--- src/rtl/cpu_ctrl_fsm_if.sv ---
// rtl/cpu_ctrl_fsm_if.sv - start/wait handshake, instruction input and datapath control bundle
interface cpu_ctrl_fsm_if #(
  parameter int WIDTH = 16
);
  logic             s;
  logic             load;
  logic [WIDTH-1:0] in;
  logic             w;
  logic [2:0]       writenum;
  logic [2:0]       readnum;
  logic             write;
  logic             loada;
  logic             loadb;
  logic             loadc;
  logic             loads;
  logic             asel;
  logic             bsel;
  logic [1:0]       vsel;
  logic [1:0]       shift;
  logic [1:0]       ALUop;
  logic [WIDTH-1:0] sximm8;
  logic [WIDTH-1:0] sximm5;

  modport master (
    output s, load, in,
    input  w, writenum, readnum, write, loada, loadb, loadc, loads,
    input  asel, bsel, vsel, shift, ALUop, sximm8, sximm5
  );

  modport slave (
    input  s, load, in,
    output w, writenum, readnum, write, loada, loadb, loadc, loads,
    output asel, bsel, vsel, shift, ALUop, sximm8, sximm5
  );
endinterface

--- src/rtl/cpu_ctrl_fsm.sv ---
// rtl/cpu_ctrl_fsm.sv - multi-cycle MOV/ADD/CMP/AND/MVN controller; CPU_HALT_EN adds a HALT state for opcode 111
module cpu_ctrl_fsm #(
  parameter int WIDTH = 16
) (
  input logic           clk,
  input logic           reset,
  cpu_ctrl_fsm_if.slave bus
);

  typedef enum logic [2:0] {
    S_WAIT,
    S_DECODE,
    S_GET_A,
    S_GET_B,
    S_ALU,
    S_WR_REG,
`ifdef CPU_HALT_EN
    S_WR_IMM,
    S_HALT
`else
    S_WR_IMM
`endif
  } state_e;

  state_e           state_q, state_d;
  logic [WIDTH-1:0] ir_q, ir_d;

  logic       w_q, w_d;
  logic [2:0] writenum_q, writenum_d;
  logic [2:0] readnum_q, readnum_d;
  logic       write_q, write_d;
  logic       loada_q, loada_d;
  logic       loadb_q, loadb_d;
  logic       loadc_q, loadc_d;
  logic       loads_q, loads_d;
  logic       asel_q, asel_d;
  logic [1:0] vsel_q, vsel_d;
  logic [1:0] shift_q, shift_d;
  logic [1:0] aluop_q, aluop_d;

  logic [2:0] opcode, rn, rd, rm;
  logic [1:0] op, sh;
  logic       is_alu_op, is_mov_reg, is_mvn, is_cmp;

  assign opcode = ir_q[15:13];
  assign op     = ir_q[12:11];
  assign rn     = ir_q[10:8];
  assign rd     = ir_q[7:5];
  assign sh     = ir_q[4:3];
  assign rm     = ir_q[2:0];

  assign is_alu_op  = (opcode == 3'b101);
  assign is_mov_reg = (opcode == 3'b110) && (op == 2'b00);
  assign is_mvn     = is_alu_op && (op == 2'b11);
  assign is_cmp     = is_alu_op && (op == 2'b01);

  always_comb begin
    state_d = state_q;
    ir_d    = ir_q;
    case (state_q)
      S_WAIT: begin
        if (bus.load) ir_d = bus.in;
        if (bus.s) state_d = S_DECODE;
      end
      S_DECODE: begin
        state_d = S_WAIT;
        if ((opcode == 3'b110) && (op == 2'b10)) state_d = S_WR_IMM;
        else if (is_mov_reg)                      state_d = S_GET_B;
        else if (is_alu_op)                       state_d = is_mvn ? S_GET_B : S_GET_A;
`ifdef CPU_HALT_EN
        else if (opcode == 3'b111)                state_d = S_HALT;
`endif
      end
      S_GET_A:  state_d = S_GET_B;
      S_GET_B:  state_d = S_ALU;
      S_ALU:    state_d = is_cmp ? S_WAIT : S_WR_REG;
      S_WR_REG: state_d = S_WAIT;
      S_WR_IMM: state_d = S_WAIT;
`ifdef CPU_HALT_EN
      S_HALT:   state_d = S_HALT;
`endif
      default:  state_d = S_WAIT;
    endcase
  end

  // Outputs are decoded from the next state so they register alongside it (Moore, no extra latency).
  always_comb begin
    w_d        = 1'b0;
    writenum_d = 3'b000;
    readnum_d  = 3'b000;
    write_d    = 1'b0;
    loada_d    = 1'b0;
    loadb_d    = 1'b0;
    loadc_d    = 1'b0;
    loads_d    = 1'b0;
    asel_d     = 1'b0;
    vsel_d     = 2'b00;
    shift_d    = 2'b00;
    aluop_d    = 2'b00;
    case (state_d)
      S_WAIT: w_d = 1'b1;
      S_GET_A: begin
        readnum_d = rn;
        loada_d   = 1'b1;
      end
      S_GET_B: begin
        readnum_d = rm;
        loadb_d   = 1'b1;
      end
      S_ALU: begin
        shift_d = sh;
        if (is_alu_op) aluop_d = op;
        asel_d  = is_mov_reg || is_mvn;
        loadc_d = !is_cmp;
        loads_d = is_cmp;
      end
      S_WR_REG: begin
        writenum_d = rd;
        write_d    = 1'b1;
      end
      S_WR_IMM: begin
        writenum_d = rn;
        vsel_d     = 2'b10;
        write_d    = 1'b1;
      end
`ifdef CPU_HALT_EN
      S_HALT: w_d = 1'b1;
`endif
      default: ;
    endcase
  end

  always_ff @(posedge clk) begin
    if (reset) begin
      state_q    <= S_WAIT;
      ir_q       <= '0;
      w_q        <= 1'b1;
      writenum_q <= 3'b000;
      readnum_q  <= 3'b000;
      write_q    <= 1'b0;
      loada_q    <= 1'b0;
      loadb_q    <= 1'b0;
      loadc_q    <= 1'b0;
      loads_q    <= 1'b0;
      asel_q     <= 1'b0;
      vsel_q     <= 2'b00;
      shift_q    <= 2'b00;
      aluop_q    <= 2'b00;
    end else begin
      state_q    <= state_d;
      ir_q       <= ir_d;
      w_q        <= w_d;
      writenum_q <= writenum_d;
      readnum_q  <= readnum_d;
      write_q    <= write_d;
      loada_q    <= loada_d;
      loadb_q    <= loadb_d;
      loadc_q    <= loadc_d;
      loads_q    <= loads_d;
      asel_q     <= asel_d;
      vsel_q     <= vsel_d;
      shift_q    <= shift_d;
      aluop_q    <= aluop_d;
    end
  end

  // Strobes are masked by reset directly so an abort in a write state never reaches the register file.
  assign bus.write    = write_q & ~reset;
  assign bus.loada    = loada_q & ~reset;
  assign bus.loadb    = loadb_q & ~reset;
  assign bus.loadc    = loadc_q & ~reset;
  assign bus.loads    = loads_q & ~reset;
  assign bus.w        = w_q;
  assign bus.writenum = writenum_q;
  assign bus.readnum  = readnum_q;
  assign bus.asel     = asel_q;
  assign bus.bsel     = 1'b0;
  assign bus.vsel     = vsel_q;
  assign bus.shift    = shift_q;
  assign bus.ALUop    = aluop_q;
  assign bus.sximm8   = {{(WIDTH-8){ir_q[7]}}, ir_q[7:0]};
  assign bus.sximm5   = {{(WIDTH-5){ir_q[4]}}, ir_q[4:0]};

endmodule

--- src/flat_wrapper.sv ---
// flat-port wrapper written by rule: the top's interface ports become plain ports
module cpu_ctrl_fsm_flat 
#(
  parameter int WIDTH = 16
)
  (clk, reset, bus_s, bus_load, bus_in, bus_w, bus_writenum, bus_readnum, bus_write, bus_loada, bus_loadb, bus_loadc, bus_loads, bus_asel, bus_bsel, bus_vsel, bus_shift, bus_ALUop, bus_sximm8, bus_sximm5);
  cpu_ctrl_fsm_if #(.WIDTH(WIDTH)) bus_i ();
  input logic clk;
  input logic reset;
  input wire logic [$bits(bus_i.s)-1:0] bus_s;
  input wire logic [$bits(bus_i.load)-1:0] bus_load;
  input wire logic [$bits(bus_i.in)-1:0] bus_in;
  output wire logic [$bits(bus_i.w)-1:0] bus_w;
  output wire logic [$bits(bus_i.writenum)-1:0] bus_writenum;
  output wire logic [$bits(bus_i.readnum)-1:0] bus_readnum;
  output wire logic [$bits(bus_i.write)-1:0] bus_write;
  output wire logic [$bits(bus_i.loada)-1:0] bus_loada;
  output wire logic [$bits(bus_i.loadb)-1:0] bus_loadb;
  output wire logic [$bits(bus_i.loadc)-1:0] bus_loadc;
  output wire logic [$bits(bus_i.loads)-1:0] bus_loads;
  output wire logic [$bits(bus_i.asel)-1:0] bus_asel;
  output wire logic [$bits(bus_i.bsel)-1:0] bus_bsel;
  output wire logic [$bits(bus_i.vsel)-1:0] bus_vsel;
  output wire logic [$bits(bus_i.shift)-1:0] bus_shift;
  output wire logic [$bits(bus_i.ALUop)-1:0] bus_ALUop;
  output wire logic [$bits(bus_i.sximm8)-1:0] bus_sximm8;
  output wire logic [$bits(bus_i.sximm5)-1:0] bus_sximm5;
  assign bus_i.s = bus_s;
  assign bus_i.load = bus_load;
  assign bus_i.in = bus_in;
  assign bus_w = bus_i.w;
  assign bus_writenum = bus_i.writenum;
  assign bus_readnum = bus_i.readnum;
  assign bus_write = bus_i.write;
  assign bus_loada = bus_i.loada;
  assign bus_loadb = bus_i.loadb;
  assign bus_loadc = bus_i.loadc;
  assign bus_loads = bus_i.loads;
  assign bus_asel = bus_i.asel;
  assign bus_bsel = bus_i.bsel;
  assign bus_vsel = bus_i.vsel;
  assign bus_shift = bus_i.shift;
  assign bus_ALUop = bus_i.ALUop;
  assign bus_sximm8 = bus_i.sximm8;
  assign bus_sximm5 = bus_i.sximm5;
  cpu_ctrl_fsm #(.WIDTH(WIDTH)) u_core (.clk(clk), .reset(reset), .bus(bus_i));
endmodule
--- config.mk ---
export PLATFORM = asap7
export DESIGN_NAME = cpu_ctrl_fsm_flat
export DESIGN_NICKNAME = d
export VERILOG_FILES = /design/src/rtl/cpu_ctrl_fsm_if.sv /design/src/rtl/cpu_ctrl_fsm.sv /design/src/flat_wrapper.sv
export SDC_FILE = /design/constraint.sdc
export NUM_CORES = 1
export LEC_CHECK = 0
export ABC_AREA = 1
export BUFFER_PORTS_ARGS = -buffer_cell BUFx4_ASAP7_75t_R
export CORE_MARGIN = 1
export CORE_UTILIZATION = 51
export CORNER = TC
export DETAILED_ROUTE_END_ITERATION = 8
export PLACE_DENSITY_LB_ADDON = 0.05
export SETUP_SLACK_MARGIN = 10.0
export SYNTH_ARGS = -nofsm -noshare
export SYNTH_HDL_FRONTEND = slang
export SYNTH_SLANG_ARGS = --single-unit
--- constraint.sdc ---
# times in ps, capacitances in fF
create_clock -name clk -period 290 [get_ports clk]
set_clock_uncertainty 15 [all_clocks]
set_input_delay 43.5 -clock clk [delete_from_list [all_inputs] [get_ports clk]]
set_output_delay 43.5 -clock clk [all_outputs]
set_load 1 [all_outputs]
# Word-level counts from Yosys, hierarchy flattened
# Index checks and enable logic that the tools add are counted.
[classes] eq_ne=14 n_mux=14 bitwise=8 reduce_logical=13
[ops] op="== test 3 bit, second input constant" count=6
[ops] op="2-to-1 mux 3 bit" count=5
[ops] op="case mux 3 bit (5 select lines)" count=1
[ops] op="== test 3 x 2 -> 1 bit, second input constant" count=4
[ops] op="case mux 3 bit (2 select lines)" count=2
[ops] op="zero test 3 bit" count=2
[ops] op="bitwise AND 1 bit" count=5
[ops] op="2-to-1 mux 1 bit" count=5
[ops] op="== test 2 bit, second input constant" count=2
[ops] op="logical AND 1 bit" count=4
[ops] op="OR reduction 2 bit" count=2
[ops] op="== test 3 x 1 -> 1 bit, second input constant" count=1
[ops] op="inverter 1 bit" count=3
[ops] op="OR reduction 3 bit" count=1
[ops] op="== test 2 x 1 -> 1 bit, second input constant" count=1
[ops] op="zero test 2 bit" count=1
[ops] op="2-to-1 mux 2 bit" count=1
[ops] op="AND reduction 2 bit" count=1
[ops] op="zero test 1 bit" count=1
[ops] op="logical OR 1 bit" count=1
[word_totals] ff_bits=38 output_inout_bits=52

# Longest topological paths before layout
# Gate-level depths: netlist of the first run.
[logic_depth] word_depth=10 mapped_depth=7 depth_no_buf=7

# Least setup slack after synthesis of the first run
# No wires, ideal clock.
[synth_timing] path_kind="register -> register" from="reg u_core.ir_q[15]" to="reg u_core.w_q (netlist: u_core.bus.w)" setup_ps=20.8 arrival_time_ps=215.5 t_required_ps=254.2 slack_ps=38.6 stages_incl_launch_ff=8 path_buffers=0 period_less_slack_ps=251.4 path_cell_list="DFFHQNx1 NOR2x2 NAND2x2 OAI21x1 NAND2x1 AOI21x1 NOR2x2 NOR3x2"
[synth_between] elab_chain_len=9 word_cells_on_any_way=14 classes_between="eq/ne (2); mux (7); reduce/logical (5)"
[synth_rtl] item="from (decl)" line_no="cpu_ctrl_fsm.sv:26" rtl="logic [WIDTH-1:0] ir_q, ir_d;"
[synth_rtl] item="from (signal assigned)" line_no="cpu_ctrl_fsm.sv:151" rtl="ir_q <= ir_d;"
[synth_rtl] item="== test 3 bit" line_no="cpu_ctrl_fsm.sv:52" rtl="assign is_alu_op = (opcode == 3'b101);"
[synth_rtl] item="logical AND 1 bit" line_no="cpu_ctrl_fsm.sv:54" rtl="assign is_mvn = is_alu_op && (op == 2'b11);"
[synth_rtl] item="2-to-1 mux 1 bit" line_no="cpu_ctrl_fsm.sv:69" rtl="else if (is_alu_op) state_d = is_mvn ? S_GET_B : S_GET_A;"
[synth_rtl] item="2-to-1 mux 3 bit" line_no="cpu_ctrl_fsm.sv:69"
[synth_rtl] item="2-to-1 mux 3 bit" line_no="cpu_ctrl_fsm.sv:68" rtl="else if (is_mov_reg) state_d = S_GET_B;"
[synth_rtl] item="2-to-1 mux 3 bit" line_no="cpu_ctrl_fsm.sv:67" rtl="if ((opcode == 3'b110) && (op == 2'b10)) state_d = S_WR_IMM;"
[synth_rtl] item="case mux 3 bit (5 select lines) *" line_no="cpu_ctrl_fsm.sv:60" rtl="case (state_q)"
[synth_rtl] item="zero test 3 bit *" line_no="cpu_ctrl_fsm.sv:100" rtl="case (state_d)"
[synth_rtl] item="2-to-1 mux 1 bit *" line_no="cpu_ctrl_fsm.sv:100"
[synth_rtl] item="to (signal assigned)" line_no="cpu_ctrl_fsm.sv:152" rtl="w_q <= w_d;"
[synth_rtl] item="to (decl)" line_no="cpu_ctrl_fsm.sv:28" rtl="logic w_q, w_d;"
# Every way passes the cells marked *; elsewhere a longest branch is shown, timed or not.
# A chain may end at the register's enable or synchronous reset.

# Worst setup path in the final report of the first run
# Same ends and word-level chain as after synthesis.

==> results of run 1 <==
stage by stage:
step | power (mW) | utilization (%) | worst slack (ps)
after floorplan | 0.214 | - | 38.6
after global placement | 0.231 | 64.8 | 29.5
after detailed placement | 0.231 | 64.8 | 25.4
after CTS | 0.324 | 66.5 | 22.7
after global routing | 0.331 | 66.5 | 10.6
final | 0.321 | 66.5 | 23.0
synth_stat cells, drive strengths merged:
| library cell | number |
|---|---|
| AO21 | 4 |
| OR3 | 2 |
| AND3 | 3 |
| NAND3 | 6 |
| NOR3 | 3 |
| OAI21 | 6 |
| OA211 | 13 |
| TIELO | 1 |
| INV | 48 |
| AND4 | 1 |
| OA22 | 3 |
| AOI21 | 6 |
| AND2 | 10 |
| DFFHQN | 37 |
| NOR2 | 23 |
| OA21 | 1 |
| BUF | 39 |
| NAND2 | 20 |
power breakdown:
part | internal (mW) | switching [mW]
sequential | 0.158 | 0.00443
clock | 0.0496 | 0.0478
combinational | 0.0341 | 0.0278
total | 0.241 | 0.0800
final cells by class:
type	instances	area, um2	area share (%)
multi-input cells	101	11.0	32.8
flip-flops and latches	37	10.8	32.2
repair buffers	70	7.19	21.5
inverters	48	2.10	6.27
well taps	52	1.52	4.53
clock buffers	8	0.846	2.52
tie cells	2	0.0875	0.261
cell families after synthesis:
group           share of synthesized area [%]
flops                                    40.2
buf+inv                                  18.8
compound gates                           14.2
simple gates                             26.7
other cells                             0.163
sequential cells by signal, indices dropped and copies added, names as in the netlist, 2 cells and up:
| signal | count |
|---|---|
| u_core.ir_q | 16 |
| u_core.bus.readnum | 3 |
| u_core.bus.writenum | 3 |
| u_core.state_q | 3 |
| u_core.bus.ALUop | 2 |
| u_core.bus.shift | 2 |
cells in the final DEF (no fill, tap or decap):
| cell type | count |
|---|---|
| AND2x2 | 10 |
| AND3x1 | 3 |
| AND4x2 | 1 |
| AO21x1 | 4 |
| AOI21x1 | 6 |
| BUFx10 | 2 |
| BUFx2 | 6 |
| BUFx4 | 69 |
| BUFx6f | 1 |
| DFFHQNx1 | 37 |
| INVx1 | 48 |
| NAND2x1 | 18 |
| NAND2x2 | 2 |
| NAND3x1 | 6 |
| NOR2x1 | 18 |
| NOR2x2 | 5 |
| NOR3x1 | 2 |
| NOR3x2 | 1 |
| OA211x2 | 13 |
| OA21x2 | 1 |
| OA22x2 | 3 |
| OAI21x1 | 6 |
| OR3x1 | 2 |
| TIELOx1 | 2 |
routing by layer:
metal | GRT usage, % | up-vias | wire length, um
M1 | - | 729 | -
M2 | 13.0 | 831 | 159
M3 | 11.8 | 99 | 179
M4 | 4.86 | 37 | 58
M5 | 2.61 | 0 | 23
M6 | 0 | 0 | 0
M7 | 0 | - | 0
worst paths after layout:
kind	startpoint	to	slack (ps)	depth (start not counted)
max	u_core.ir_q[15]	u_core.bus.w	23	7
max reg2reg	u_core.ir_q[15]	u_core.bus.w	23	7
min reg2reg	u_core.ir_q[10]	u_core.bus.writenum[2]	45	2
min	reset	u_core.state_q[0]	9	2
==> impl_metrics.tcl, run 1 <==
set metrics [dict create \
    status "finished, final reports clean" \
    clk_pin_slew_ps 34 \
    dieArea_um2 85.7 \
    yosysWarnings 1 \
    yosysSeqAreaShare_pct 40.2 \
    powerDensity_nw_per_um2 9590 \
    cts_buffer_depth 2 \
    coreArea_um2 50.4 \
    crit_path_end_kind "flop" \
    slowest_stage "DFFHQNx1" \
    syn_area_um2 26.9 \
    clock_latency_ps 53 \
    cp.required_ps 314 \
    yosysUniqueCellTypes 23 \
    cpLargestDelayFamily "simple AND/OR/NAND/NOR gates" \
    rows 26 \
    leakagePower_nw 32.0 \
    hold_buffers 0 \
    vias 1696 \
    synth_seq_cells 37 \
    grt_pass1_wl_um 713 \
    hold_viol 0 \
    tns_ps 0 \
    rsz0062_at_grt "false" \
    maxSlewHeadroom_pct 68.3 \
    cp_slowest_stage_delay_ps 73 \
    cp.arrival_ps 291 \
    critPathKind "reg -> reg" \
    design_area_um2 33.5 \
    avgViaCountPerCell 5.33 \
    dp.cells 310 \
    cts-root-buf "BUFx2" \
    crit_top_cell "NOR2x2" \
    initial_utilization_pct 53.3 \
    synthCells 226 \
    layout_worst_path_cycle_share_pct 92.1 \
    worst_slew_pin_slew_ps 101 \
    grt_max_degree 33 \
    fmax_mhz 3740 \
    fillCellCount 300 \
    io_pins 72 \
    slew_violations 0 \
    maxCapViolCount 0 \
    cts_sinks 37 \
    hold_slack_ps 9.12 \
    die_h_um 9.26 \
    htreeDepth 2 \
    cp_max_fo 6 \
    drt_first_pass_iters 2 \
    netlist.area_leader.share_pct 40.2 \
    drt-total-wl_um 420 \
    yosysTopAreaCell "DFFHQNx1" \
    startpoint_type "flop" \
    gp_congestion 0.499 \
    num_antenna_cells 0 \
    setup_viol 0 \
    area_growth_pct 24.8 \
    crit_chain "NOR2x2 -> NAND2x2 -> OAI21x1 -> NAND2x1 -> AOI21x1 -> NOR2x2 -> NOR3x2" \
    die_w_um 9.26 \
    post_drt_wl_per_cell_um 1.32 \
    syn_avg_cell_area_um2 0.119 \
    drc 0 \
    port_buffers 69 \
    fin_cells 318 \
    period_minus_slack_ps 267 \
    cts_resized 0 \
    dpl-instance-area_um2 32.7 \
    grt_overflow 0 \
    vdd_drop_max_uv 1830 \
    drtIter0Drc 34 \
    critPathBufInv 0 \
    cts_tree "done" \
    cts_setup_buffers 0 \
    synthTopCellsByArea "DFFHQNx1 (40%), BUFx2 (9.8%), INVx1 (7.8%)" \
    min-delay-path-class "in -> reg" \
    drive_gt1_share_pct 42.9 \
    cts_buffers 5 \
    drt.antenna.violating_nets 0 \
    nNetsFinal 285 \
    grt_pass1_vias 1614 \
    grtUsageTotal_pct 6.53 \
    hpwlAfterDp_um 344 \
]
Power figures use the tool's default switching activity.
==> inputs of run 2 (changes only) <==
- REMOVE_ABC_BUFFERS: default -> 1
==> impl_metrics.tcl, run 2 (synthesis gave the netlist of run 1 again) <==
set metrics [dict create \
    cts_sinks 37 \
    hold_buffers 0 \
    grt_overflow 0 \
    tns_ps 0 \
    period_minus_slack_ps 267 \
    fmax_mhz 3750 \
    cts_buffer_depth 2 \
    layout_commonest_cell "BUFx4" \
    post_drt_wl_per_cell_um 1.31 \
    grt_pass1_vias 1614 \
    hold_depth 2 \
    rsz0062_at_grt "false" \
    htreeDepth 2 \
    cp_slowest_stage_delay_ps 71 \
    grtUsageTotal_pct 6.25 \
    final_cell_mix "BUFx4 (69), INVx1 (48), DFFHQNx1 (37)" \
    reg2reg_slack_ps 23 \
    vdd_drop_max_uv 1950 \
    drt-total-wl_um 419 \
    initial_utilization_pct 53.3 \
    dieArea_um2 85.7 \
    path_depth 7 \
    status "finished, final reports clean" \
    drt.antenna.violating_nets 0 \
    cpLargestDelayFamily "simple AND/OR/NAND/NOR gates" \
    cp.arrival_ps 291 \
    die_h_um 9.26 \
    clk_pin_slew_ps 33 \
    io_pins 72 \
    num_antenna_cells 0 \
    top_register "u_core.ir_q" \
    maxCapViolCount 0 \
    setup_viol 0 \
    clock_latency_ps 51 \
    hpwlAfterDp_um 342 \
    leakagePower_nw 32.1 \
    crit_chain "NOR2x2 -> NAND2x2 -> OAI21x1 -> NAND2x1 -> AOI21x1 -> NOR2x2 -> NOR3x2" \
    layout_worst_path_cycle_share_pct 92.0 \
    cts-root-buf "BUFx2" \
    port_buffers 69 \
    drive_gt1_share_pct 43.1 \
    nNetsFinal 286 \
    cts_buffers 5 \
    coreArea_um2 50.4 \
    maxSlewHeadroom_pct 67.3 \
    cp_max_fo 6 \
    largest_reg_flops 16 \
    vias 1673 \
    critPathKind "reg -> reg" \
    drc 0 \
    min-delay-path-class "in -> reg" \
    cp.required_ps 314 \
    die_w_um 9.26 \
    avgViaCountPerCell 5.24 \
    startpoint_type "flop" \
    cts_tree "done" \
    grt_max_degree 33 \
    rows 26 \
    power.total_mw 0.316 \
    crit_top_cell "NOR2x2" \
    layout_setup_ws_ps 23.2 \
    drtIter0Drc 32 \
    hold_viol 0 \
    slew_violations 0 \
    pre_cts_slack_ps 23.2 \
    cts_resized 0 \
    slowest_stage "DFFHQNx1" \
    gp_congestion 0.514 \
    critPathBufInv 0 \
    fillCellCount 285 \
    reg2regPathDepth 7 \
    crit_path_end_kind "flop" \
    powerDensity_nw_per_um2 9410 \
    worst_slew_pin_slew_ps 105 \
    drt_first_pass_iters 2 \
    area_growth_pct 24.9 \
    grt_pass1_wl_um 689 \
]
-- run 2: changes by cell type in the layout (fill, tap and decap cells not counted), sizes merged --
| cell | previous run | this run |
|---|---|---|
| BUF | 78 | 79 |
-- run 2: worst reg2reg max path, stage delays in order (launching register included) --
cell and delay, ps:
DFFHQNx1 71, NOR2x2 24, NAND2x2 16, OAI21x1 32, NAND2x1 18, AOI21x1 39
NOR2x2 27, NOR3x2 13
-- run 2: metrics by stage --
step / instance area, um2 / std cells / hold slack, ps / util (%)
2_1_floorplan: 24.0 / 188 / 28.0 / -
3_3_place_gp: 32.7 / 310 / 51.3 / 64.8
3_5_place_dp: 32.7 / 310 / 51.6 / 64.8
4_1_cts: 33.5 / 318 / 8.54 / 66.4
5_1_grt: 33.5 / 319 / 7.46 / 66.5
6_report: 33.5 / 319 / 9.07 / 66.5
-- run 2: cell type report --
type / count / area, um2 / area share (%)
Clock buffer: 8 / 0.802 / 2.39
Inverter: 48 / 2.10 / 6.26
Multi-Input combinational cell: 101 / 11.0 / 32.7
Sequential cell: 37 / 10.8 / 32.2
Tap cell: 52 / 1.52 / 4.52
Tie cell: 2 / 0.0875 / 0.261
Timing Repair Buffer: 71 / 7.28 / 21.7
-- run 2: timing repair --
action / 4_1_cts / 5_1_grt
hold endpoints to repair: 0 / 0
setup buffers: 0 / 1
endpoints found under the setup margin: 0 / 1
-- run 2: worst paths after layout --
check,from,to
worst max-delay path,u_core.ir_q[15],u_core.bus.w
worst min-delay path,reset,u_core.state_q[0]
worst max register to register,u_core.ir_q[15],u_core.bus.w
worst min register to register,u_core.ir_q[10],u_core.bus.writenum[2]
-- run 2: report_power, final --
group / leakage, nW / internal [mW] / switching [mW] / total, mW
registers: 8.22 / 0.158 / 0.00444 / 0.162
clock network: 0.921 / 0.0444 / 0.0470 / 0.0914
logic: 22.9 / 0.0344 / 0.0281 / 0.0624
total: 32.1 / 0.236 / 0.0795 / 0.316
-- run 2: routing by layer --
layer / part of all wire, % / wire length, um / track usage (%)
M7: 0 / 0 / 0
M6: 0 / 0 / 0
M5: 6.0 / 25 / 2.81
M4: 12 / 52 / 4.20
M3: 40 / 166 / 10.6
M2: 42 / 174 / 13.4
